$ cat src/rtl/out_port_pkg.sv
// Shared constants and helpers for the CPU output-port receiver FIFO.
// Imported by the receiver top level and its storage sub-module.
package out_port_pkg;

  localparam int DEPTH_DEFAULT = 16;
  localparam int DATA_W        = 8;
  localparam int FLAG_W        = 4;
  localparam int ENTRY_W       = 12;

  // Pointer width for a power-of-two depth, never narrower than one bit.
  function automatic int ptr_width(input int depth);
    return (depth > 1) ? $clog2(depth) : 1;
  endfunction

endpackage

$ cat src/rtl/out_fifo_mem.sv
// Simple dual-port storage for the receiver FIFO.
// Writes are synchronous; the read port is asynchronous so the head entry falls through.
module out_fifo_mem #(
  parameter int DEPTH  = 16,
  parameter int ADDR_W = 4,
  parameter int WIDTH  = 12
) (
  input  logic              clk_i,
  input  logic              wr_en_i,
  input  logic [ADDR_W-1:0] wr_addr_i,
  input  logic [WIDTH-1:0]  wr_data_i,
  input  logic [ADDR_W-1:0] rd_addr_i,
  output logic [WIDTH-1:0]  rd_data_o
);

  logic [WIDTH-1:0] mem_q [DEPTH];

  always_ff @(posedge clk_i) begin
    if (wr_en_i) begin
      mem_q[wr_addr_i] <= wr_data_i;
    end
  end

  assign rd_data_o = mem_q[rd_addr_i];

endmodule

$ cat src/rtl/out_port_receiver.sv
// Captures CPU output strobes into a first-word-fall-through FIFO for the host,
// with a hold request near full and a sticky overflow flag for dropped strobes.
module out_port_receiver
  import out_port_pkg::*;
#(
  parameter int DEPTH       = DEPTH_DEFAULT,
  parameter int HOLD_MARGIN = 2
) (
  input  logic                       CLK,
  input  logic                       SYN_CLR,
  input  logic                       DOUT,
  input  logic [DATA_W-1:0]          OUT_RESULT,
  input  logic [FLAG_W-1:0]          FLAG_IN,
  input  logic                       HOST_READY,
  output logic                       HOST_VALID,
  output logic [DATA_W-1:0]          HOST_DATA,
  output logic [FLAG_W-1:0]          HOST_FLAG,
  output logic [ptr_width(DEPTH):0]  FIFO_COUNT,
  output logic                       CPU_HOLD,
  output logic                       OVERFLOW,
  input  logic                       OVF_CLR
);

  localparam int PTR_W = ptr_width(DEPTH);

  typedef logic [PTR_W-1:0] ptr_t;
  typedef logic [PTR_W:0]   cnt_t;

  localparam cnt_t DEPTH_C = cnt_t'(DEPTH);
  localparam cnt_t HOLD_C  = cnt_t'(HOLD_MARGIN);

  ptr_t wrPtr_q, wrPtr_d;
  ptr_t rdPtr_q, rdPtr_d;
  cnt_t count_q, count_d;
  logic overflow_q, overflow_d;

  logic full;
  logic pushEn;
  logic popEn;
  logic [ENTRY_W-1:0] rdData;

  // A push while full is only accepted when the head leaves on the same edge.
  always_comb begin
    full       = (count_q == DEPTH_C);
    popEn      = (count_q != '0) && HOST_READY;
    pushEn     = DOUT && (!full || popEn);
    wrPtr_d    = wrPtr_q;
    rdPtr_d    = rdPtr_q;
    count_d    = count_q;
    overflow_d = overflow_q;

    if (pushEn) begin
      wrPtr_d = wrPtr_q + ptr_t'(1);
    end
    if (popEn) begin
      rdPtr_d = rdPtr_q + ptr_t'(1);
    end

    case ({pushEn, popEn})
      2'b10:   count_d = count_q + cnt_t'(1);
      2'b01:   count_d = count_q - cnt_t'(1);
      default: count_d = count_q;
    endcase

    if (DOUT && full && !popEn) begin
      overflow_d = 1'b1;
    end else if (OVF_CLR) begin
      overflow_d = 1'b0;
    end
  end

  always_ff @(posedge CLK) begin
    if (SYN_CLR) begin
      wrPtr_q    <= '0;
      rdPtr_q    <= '0;
      count_q    <= '0;
      overflow_q <= 1'b0;
    end else begin
      wrPtr_q    <= wrPtr_d;
      rdPtr_q    <= rdPtr_d;
      count_q    <= count_d;
      overflow_q <= overflow_d;
    end
  end

  out_fifo_mem #(
    .DEPTH  (DEPTH),
    .ADDR_W (PTR_W),
    .WIDTH  (ENTRY_W)
  ) u_mem (
    .clk_i     (CLK),
    .wr_en_i   (pushEn && !SYN_CLR),
    .wr_addr_i (wrPtr_q),
    .wr_data_i ({FLAG_IN, OUT_RESULT}),
    .rd_addr_i (rdPtr_q),
    .rd_data_o (rdData)
  );

  assign HOST_VALID              = (count_q != '0);
  assign {HOST_FLAG, HOST_DATA}  = rdData;
  assign FIFO_COUNT              = count_q;
  assign CPU_HOLD                = ((DEPTH_C - count_q) <= HOLD_C);
  assign OVERFLOW                = overflow_q;

endmodule
$ cat config.mk
export PLATFORM = ihp-sg13g2
export DESIGN_NAME = out_port_receiver
export DESIGN_NICKNAME = d
export VERILOG_FILES = /design/src/rtl/out_port_pkg.sv /design/src/rtl/out_fifo_mem.sv /design/src/rtl/out_port_receiver.sv
export SDC_FILE = /design/constraint.sdc
export NUM_CORES = 1
export LEC_CHECK = 0
export BUFFER_PORTS_ARGS = -buffer_cell sg13g2_buf_2
export CAP_MARGIN = 0
export CORE_ASPECT_RATIO = 1.1
export CORE_MARGIN = 20
export CORE_UTILIZATION = 35
export DETAILED_ROUTE_END_ITERATION = 16
export GPL_TIMING_DRIVEN = 1
export PLACE_DENSITY = 0.55
export SETUP_SLACK_MARGIN = 0.05
export SYNTH_ARGS = -nofsm -noshare
export SYNTH_HDL_FRONTEND = slang
export SYNTH_SLANG_ARGS = --single-unit
$ cat constraint.sdc
create_clock -name CLK -period 3.4 [get_ports CLK]
set_input_delay 0.68 -clock CLK [delete_from_list [all_inputs] [get_ports CLK]]
set_output_delay 0.68 -clock CLK [all_outputs]
set_load 0.1 [all_outputs]
==> results of run 1 <==
[worst max-delay path, delay by kind of cell, from the launching register on]
family / cells / cell delay [ns]
AOI/OAI and AO/OA: 1 / 0.10
muxes: 1 / 0.33
buffers and inverters: 3 / 0.83
DFF: 1 / 0.34
and+or+nand+nor: 1 / 0.07
[registers in the layout, indices dropped and copies added, names as in the netlist, named ones only]
| signal | count |
|---|---|
| u_mem.mem_q | 192 |
| FIFO_COUNT | 5 |
| wrPtr_q | 4 |
| rdPtr_q | 4 |
| OVERFLOW | 1 |
[where the power goes]
part / internal [W] / switching [W]
Sequential: 0.00360 / 0.0000739
Combinational: 0.000266 / 0.000364
Clock: 0.00134 / 0.000716
[through the flow]
| stage | util, % | hold WS (ns) | total power [W] | setup WS [ns] | cell area (sq um) |
|---|---|---|---|---|---|
| after floorplan | - | 0.2985 | 0.004207 | 1.212 | 20100 |
| after global placement | 37.32 | 0.3084 | 0.004334 | 1.036 | 19500 |
| after detailed placement | 37.32 | 0.3091 | 0.004339 | 1.014 | 19500 |
| after CTS | 40.06 | 0.3179 | 0.006407 | 0.6891 | 20930 |
| after global routing | 40.06 | 0.3217 | 0.006555 | 0.5986 | 20930 |
| final | 40.06 | 0.3146 | 0.006364 | 0.7521 | 20930 |
[cell type report]
class / count / share of cell area (%)
Inverter: 6 / 0.1560
Multi-Input combinational cell: 377 / 32.48
Timing Repair Buffer: 105 / 4.075
Clock buffer: 34 / 6.849
Tie cell: 210 / 7.282
Sequential cell: 210 / 49.15
[cells in the final DEF, fill, tap and decap left out, types with 2 or more instances in the layout]
cell,instances
or4_1,5
nor2b_1,5
buf_2,46
nand4_1,3
nand2_1,18
nor3_1,3
nand3_1,5
mux4_1,48
a22oi_1,26
nor4_2,8
buf_16,29
inv_1,6
o21ai_1,8
nand2b_2,3
buf_8,5
dfrbpq_1,210
nand3b_1,5
mux2_1,193
a21oi_1,9
nor2_1,13
nand2b_1,4
tiehi,210
or2_1,3
and2_1,4
xnor2_1,3
mux2_2,2
buf_1,58
[kinds of logic (layout without fill, tap and decap cells)]
kind of cell | Yosys count | in the layout
muxes | 243 | 243
DFF | 210 | 210
buffers and inverters | 89 | 145
and+or+nand+nor | 86 | 86
AOI/OAI and AO/OA | 44 | 44
xor gates and xnor gates | 4 | 4
other | 1 | 210
[synthesized netlist by cell type]
library cell,number,share of area (%)
a21o_1,1,0.068
a21oi_1,9,0.44
a22oi_1,26,1.5
and2_1,4,0.20
and3_1,1,0.068
buf_1,15,0.59
buf_16,8,2.0
buf_2,14,0.68
buf_4,16,1.2
buf_8,21,2.7
dfrbpq_1,210,55
dlygate4sd2_1,9,0.70
inv_1,6,0.18
mux2_1,193,19
mux2_2,2,0.21
mux4_1,48,9.8
nand2_1,18,0.70
nand2_2,1,0.059
nand2b_1,4,0.20
nand2b_2,3,0.23
nand3_1,5,0.24
nand3b_1,5,0.34
nand4_1,3,0.18
nor2_1,13,0.51
nor2b_1,5,0.24
nor2b_2,1,0.068
nor3_1,3,0.15
nor4_2,8,0.94
o21ai_1,8,0.39
or2_1,3,0.15
or2_2,1,0.059
or3_1,1,0.068
or3_2,1,0.078
or4_1,5,0.39
or4_2,1,0.088
tiehi,1,0.039
xnor2_1,3,0.23
xor2_1,1,0.078
[per-layer routing]
metal   vias to the layer above  global-route usage, %  share of wire (%)
Metal5                        -                      0                  0
Metal2                     2530                  13.17                 52
Metal3                       32                  9.710                 48
Metal4                        0                      0               0.44
Metal1                     3009                      -                  -
[worst min-delay path by stage]
| stage | cells after the start | endpoint | slack (ns) | startpoint |
|---|---|---|---|---|
| after floorplan | 1 | u_mem.mem_q[12][10] | 0.30 | u_mem.mem_q[12][10] |
| after global placement | 1 | u_mem.mem_q[0][5] | 0.31 | u_mem.mem_q[0][5] |
| after detailed placement | 1 | u_mem.mem_q[2][7] | 0.31 | u_mem.mem_q[2][7] |
| after CTS | 1 | u_mem.mem_q[12][5] | 0.32 | u_mem.mem_q[12][5] |
| after global routing | 1 | u_mem.mem_q[10][0] | 0.32 | u_mem.mem_q[10][0] |
| final | 1 | u_mem.mem_q[10][5] | 0.31 | u_mem.mem_q[10][5] |
==> results.toml, run 1 <==
[setup_path]
r2r_start = "FIFO_COUNT[3]"
crit_path_top_delay_cell = "buf_1"
arrival_ns = 1.97
cp-start-kind = "flop"
rr_endpoint = "u_mem.mem_q[10][2]"
path_class = "reg -> out"
ff2ff_setup_slack_ns = 1.36
crit_path_frequent_cell = "buf_2"
crit_end = "HOST_DATA[4]"
critPathMaxFanout = 8
required_ns = 2.72
max_stage_delay_ns = 0.38
cp_cell_sequence = "buf_2 -> buf_1 -> mux4_1 -> a22oi_1 -> nand2_1 -> buf_2"
reg2reg_depth = 7
end_kind = "output port"

[floorplan]
initial_utilization_pct = 35.57
ios = 37
die_h_um = 281.7
die_width_um = 259.7
rows = 63
die_area_sq_um = 73150
tap_cells = 0
coreArea_sq_um = 52240

[finish]
nNetsFinal = 959
layout-drive-gt1-share_pct = 10.51
area_growth_pct = 12.62
multi_input_area_sq_um = 6799
nFillCells = 3082
fin_cells = 942
antenna_cells = 0
seqCellArea_sq_um = 10290

[detailed_routing]
wl_um = 31310
metal3_length_um = 14920
dr_total_vias = 5571
viasPerCell = 5.914
wl_metal4_um = 137
drtIter0Drc = 133
dr.pass1.iters = 4
drtAntennaViolNets = 0
drc = 0
metal2Wirelength_um = 16250
wire_per_inst_um = 33.23

[placement]
hpwl_um = 22030
dp_cells = 908
io_buffers = 36
place_congestion = 0.4882

[synth]
ys_warn_count = 1
synthSimpleGateAreaFrac_pct = 4.950
synth_compound_area_share_pct = 2.416
synth.area.mux_share_pct = 28.90
synth_cells = 677
ys_seq_area_share_pct = 55.36
synthesis.area_sq_um = 18580
synth_comb_area_leader = "multiplexers"
syn_avg_cell_area_sq_um = 27.45
synth_xor_area_share_pct = 0.3125
synth_cell_types = 38
synth.ff_latch_count = 210

[sta]
fanout_violations = 0
slew_violations = 0
final.setup.tns_ns = 0
skew_ns = 0.006096
max_slew_margin_pct = 73.51
period_share_pct = 77.88
fin_crit_ns = 2.648
rsz0062_at_grt = "no"
fmax_mhz = 377.7
finalSetupViolations = 0
worst_slew_pin_slew_ns = 0.6641
hold_viol = 0

[power_and_ir_drop]
p_leak_nw = 2084
peakVddDrop_uv = 3523
p_per_area_nw_per_um2 = 304.1

[global_route]
grt_pass1_vias = 6208
grt.total_usage_pct = 5.637
antenna_found_initial = 0
grt_pass1_wl_um = 46720
grt_overflow = 0
grt_max_degree = 9

[clock_network]
clockBufferDepth = 3
clkTransAtPathRegs_ns = 0.03
clkLatencyLatePin_ns = 0.30
cts_hold_buffers = 0
cts_resized = 0
htree_levels = 2
clock-sinks = 210
root_buffer = "buf_8"
post-cts-setup-buffers = 0
cts_tree = "built"
numCtsBuffers = 32

[status]
status = "complete, no violations"

[worst_hold_path]
hold_path.class = "reg -> reg"

[flow_run]
maxCapViolCount = 0
Note: power is estimated with default switching activity, not from simulation.
==> run 2, diff against run 1 <==
- clock period: 3.4 -> 2.6 ns (I/O delays scaled with it)
==> run 2 against run 1 <==
  * Clock-buffer cell count stayed put
  * Via count is 0.50% higher
  * First-iteration DRC count is 38% higher
  * Final cell count is 1.3% higher
  * Critical endpoint is now HOST_DATA[2]
  * Largest cell class unchanged
  * Largest power group unchanged
  * Highest routed layer unchanged
==> results.toml, run 2 (synthesis gave the netlist of run 1 again) <==
[setup_path]
arrival_ns = 1.78
reg2reg_depth = 6
crit_path_top_delay_cell = "buf_1"
crit_family = "buffers and inverters"
cp_cell_sequence = "buf_1 -> mux4_1 -> a22oi_1 -> nand2_1 -> buf_2"
crit_buf_inv = 2
required_ns = 2.08
max_stage_delay_ns = 0.39
cp-start-kind = "flop"
crit_cells = 5
path_class = "reg -> out"
critPathMaxFanout = 7
end_kind = "output port"

[detailed_routing]
wl_um = 31050
drc = 0
wire_per_inst_um = 32.54
dr_total_vias = 5599
dr.pass1.iters = 4
drtAntennaViolNets = 0
drtIter0Drc = 183
viasPerCell = 5.869

[floorplan]
coreArea_sq_um = 52240
tap_cells = 0
initial_utilization_pct = 35.57
die_width_um = 259.7
ios = 37
die_area_sq_um = 73150
rows = 63
die_h_um = 281.7

[placement]
placedInstanceArea_sq_um = 19630
dp_cells = 920
pre_cts_ws_ns = 0.5910
io_buffers = 36
hpwl_um = 22830
place_congestion = 0.4870

[global_route]
grt_overflow = 0
grt_max_degree = 9
antenna_found_initial = 0
grt_pass1_wl_um = 46940
grt_pass1_vias = 6305
grt.total_usage_pct = 5.598

[sta]
worst_slew_pin_slew_ns = 0.4634
fin_crit_ns = 2.296
slew_violations = 0
max_slew_margin_pct = 81.52
rsz0062_at_grt = "no"
period_share_pct = 88.32
final.setup.tns_ns = 0
finalSetupViolations = 0
fin_ws_ns = 0.3036
fmax_mhz = 435.5
hold_viol = 0
fanout_violations = 0
skew_ns = 0.006522

[finish]
antenna_cells = 0
fin_cells = 954
multi_input_area_sq_um = 6799
final_cell_mix = "210 x dfrbpq_1, 210 x tiehi, 193 x mux2_1"
seqCellArea_sq_um = 10290
largest_reg_flops = 192
area_growth_pct = 13.35
design_area_sq_um = 21060
layout-drive-gt1-share_pct = 11.11
nNetsFinal = 971
top_register = "u_mem.mem_q"
nFillCells = 3058
final_core_util_pct = 40.32

[clock_network]
root_buffer = "buf_8"
clkLatencyLatePin_ns = 0.30
clock-sinks = 210
htree_levels = 2
clkTransAtPathRegs_ns = 0.03
cts_resized = 0
numCtsBuffers = 32
cts_tree = "built"
cts_hold_buffers = 0
clockBufferDepth = 3
post-cts-setup-buffers = 0

[worst_hold_path]
holdPathStages = 1
hold_path.class = "reg -> reg"

[status]
status = "complete, no violations"

[power_and_ir_drop]
p_per_area_nw_per_um2 = 395.0
p_leak_nw = 2081
peakVddDrop_uv = 6575

[flow_run]
maxCapViolCount = 0
==> run 2: worst paths after layout <==
check | to | slack [ns] | start
max | HOST_DATA[2] | 0.30 | flop
min | u_mem.mem_q[0][6] | 0.31 | u_mem.mem_q[0][6]
max reg2reg | u_mem.mem_q[9][6] | 0.74 | FIFO_COUNT[1]
min reg2reg | u_mem.mem_q[0][6] | 0.31 | u_mem.mem_q[0][6]
==> run 2: power by group <==
| part | switching [W] | internal (W) |
|---|---|---|
| clock network | 0.000940 | 0.00175 |
| logic | 0.000472 | 0.000348 |
| registers | 0.0000961 | 0.00471 |
| total | 0.00151 | 0.00681 |
==> run 2: layer usage <==
metal | routed length, um | vias up | track usage (%)
Metal1 | - | 3041 | -
Metal2 | 16370 | 2530 | 13.22
Metal3 | 14520 | 28 | 9.531
Metal4 | 161 | 0 | 0
Metal5 | 0 | - | 0
==> run 2: layout make-up <==
type                    count  share of cell area [%]
clock buffers              34                   6.805
flip-flops and latches    210                   48.84
repair buffers            117                   4.686
inverters                   6                  0.1551
multi-input cells         377                   32.28
tie cells                 210                   7.236
==> run 2: stage by stage <==
step                      power [W]  hold slack [ns]
after global routing       0.008564           0.3218
after global placement     0.005670           0.3088
after CTS                  0.008379           0.3171
final                      0.008321           0.3145
after floorplan            0.005501           0.2985
after detailed placement   0.005670           0.3097
==> run 3, diff against run 2 <==
- PLACE_DENSITY: 0.55 -> 0.56
- SKIP_CTS_REPAIR_TIMING: default -> 1
- SYNTH_HIERARCHICAL: default -> 1
==> run 3 against run 2 <==
  * Register-to-register slack worse by 0.11 ns
  * Final cell count shrank 0.94%
  * Die area decreased by 4.2%
  * First-iteration DRC count shrank 25%
  * Sequential power decreased by 2%
  * Maximum frequency fell by 0.89%
  * Clock skew about the same
  * Clock power down 2%
  * Combinational power increased by 4.6%
  * Synthesized cell count down 3.8%
  * Worst hold slack got worse by 0.020 ns
  * Sequential share of layout area shrank 0.15 points
  * Highest routed layer unchanged
==> results.toml, run 3 <==
[floorplan]
initial_utilization_pct = 35.86
rows = 61
ios = 37
die_area_sq_um = 70050
die_width_um = 254.2
die_h_um = 275.6
coreArea_sq_um = 49250
tap_cells = 0

[placement]
hpwl_um = 22030
dp_cells = 911
place_congestion = 0.4877
io_buffers = 36
pre_cts_ws_ns = 0.3571
placedInstanceArea_sq_um = 19330

[synth]
synth_cells = 651
synth_top_area_share_pct = 57.15
yosys.area.top_type = "dfrbpq_1"
ys.flop_type = "dfrbpq_1"
ys_top_cells_by_count = "206 x dfrbpq_1, 183 x mux2_1, 48 x mux4_1"
synth.ff_latch_count = 206
syn_avg_cell_area_sq_um = 27.13
ys_warn_count = 4
synth_area_leaders = "dfrbpq_1 57%, mux2_1 19%, mux4_1 10%"
synth_cell_types = 33
ys_seq_area_share_pct = 57.15
yosysMostFrequentCell = "dfrbpq_1"
synthesis.area_sq_um = 17660

[sta]
final.setup.tns_ns = 0
period_share_pct = 89.12
slew_violations = 0
skew_ns = 0.006451
hold_viol = 0
max_slew_margin_pct = 81.91
finalSetupViolations = 0
worst_slew_pin_slew_ns = 0.4535
fanout_violations = 0
fin_ws_ns = 0.2830
rsz0062_at_grt = "no"
fin_crit_ns = 2.317
fmax_mhz = 431.6

[finish]
largest_reg_flops = 192
area_growth_pct = 17.36
design_area_sq_um = 20730
layout-drive-gt1-share_pct = 11.96
nNetsFinal = 961
top_register = "u_mem/mem_q"
fin_cells = 945
antenna_cells = 0
final_cell_mix = "206 x dfrbpq_1, 206 x tiehi, 183 x mux2_1"

[status]
status = "complete, no violations"

[setup_path]
crit_path_frequent_cell = "buf_2"
crit_buf_inv = 3
crit_family = "buffers and inverters"
required_ns = 2.08
arrival_ns = 1.80
critPathMaxFanout = 8
cp-start-kind = "flop"
path_class = "reg -> out"
reg2reg_depth = 7
end_kind = "output port"
rr_endpoint = "u_mem/mem_q[5][3]"
crit_path_top_delay_cell = "dfrbpq_1"
r2r_start = "FIFO_COUNT[3]"
ff2ff_setup_slack_ns = 0.63
max_stage_delay_ns = 0.35
cp_cell_sequence = "buf_2 -> buf_2 -> mux4_1 -> a22oi_1 -> nand2_1 -> buf_2"

[flow_run]
maxCapViolCount = 0

[detailed_routing]
dr_total_vias = 5503
drtIter0Drc = 138
dr.pass1.iters = 4
wl_um = 30390
wire_per_inst_um = 32.16
drtAntennaViolNets = 0
viasPerCell = 5.823
drc = 0

[power_and_ir_drop]
p_leak_nw = 1902
peakVddDrop_uv = 3733
pwr-share-seq_pct = 57.5
cell_internal_pwr_w = 0.006690
combPwrFrac_pct = 10.5
switchingPower_w = 0.001517
swShare_pct = 18.48
clock_power_share_pct = 32.0
p_per_area_nw_per_um2 = 396.1

[clock_network]
htree_levels = 2
clockBufferDepth = 3
numCtsBuffers = 31
clkTransAtPathRegs_ns = 0.03
root_buffer = "buf_8"
clock-sinks = 206
clkLatencyLatePin_ns = 0.30
cts_tree = "built"

[global_route]
grt_pass1_wl_um = 45650
grt_pass1_vias = 6189
antenna_found_initial = 0
grt_max_degree = 9
grt_overflow = 0
grt.total_usage_pct = 5.692

[worst_hold_path]
hold_path.class = "reg -> reg"
holdPathStages = 2
hold_end = "OVERFLOW"
holdCritStartpoint = "OVERFLOW"
[run 3: cells by family (layout without fill, tap and decap cells)]
group | after synthesis | in the layout | synth area share (%)
AOI/OAI and AO/OA | 41 | 41 | 2.471
xor gates and xnor gates | 5 | 5 | 0.4110
buffers and inverters | 67 | 157 | 4.716
DFF | 206 | 206 | 57.15
muxes | 243 | 243 | 30.52
other | 2 | 206 | 0.08220
and+or+nand+nor | 87 | 87 | 4.655
[run 3: how the worst max path moves through the flow]
stage	startpoint	end	slack [ns]	cells past startpoint
global route	rdPtr_q[2]	HOST_DATA[6]	0.16	5
floorplan	FIFO_COUNT[0]	HOST_VALID	0.64	3
detailed placement	HOST_READY	u_mem/mem_q[5][4]	0.36	8
finish	rdPtr_q[2]	HOST_FLAG[0]	0.28	6
CTS	rdPtr_q[2]	HOST_FLAG[0]	0.24	6
global placement	HOST_READY	u_mem/mem_q[5][2]	0.39	8
[run 3: through the flow]
step	hold slack (ns)	power, W	util (%)
3_3_place_gp	0.2882	0.005620	39.25
4_1_cts	0.2983	0.008255	42.08
2_1_floorplan	0.2985	0.005433	-
3_5_place_dp	0.2910	0.005625	39.25
5_1_grt	0.3222	0.008434	42.08
6_report	0.2949	0.008209	42.08
[run 3: final cells by class]
cell class / count / area (sq um)
multi-input cells: 376 / 6721
clock buffers: 33 / 1388
tie cells: 206 / 1495
repair buffers: 119 / 1002
flip-flops and latches: 206 / 10090
clock inverters: 1 / 7.258
fillers: 2879 / 28530
inverters: 4 / 21.77
[run 3: per-layer routing]
| layer | wire length (um) | up-vias | GRT usage, % |
|---|---|---|---|
| Metal5 | 0 | - | 0 |
| Metal4 | 376 | 0 | 0.006161 |
| Metal3 | 14420 | 51 | 9.821 |
| Metal2 | 15590 | 2460 | 13.27 |
| Metal1 | - | 2992 | - |
[run 3: power groups by stage]
| stage | sequential (W) | clock (W) | combinational [W] |
|---|---|---|---|
| 2_1_floorplan | 0.00474 | 0 | 0.000697 |
| 3_3_place_gp | 0.00476 | 0 | 0.000864 |
| 3_5_place_dp | 0.00476 | 0 | 0.000866 |
| 4_1_cts | 0.00472 | 0.00266 | 0.000872 |
| 5_1_grt | 0.00474 | 0.00277 | 0.000925 |
| 6_report | 0.00472 | 0.00263 | 0.000858 |
[run 3: worst min-delay path, stage by stage, from the launching register on]
cell      delay, ns
dfrbpq_1       0.17
nand2b_1       0.04
a21oi_1        0.05
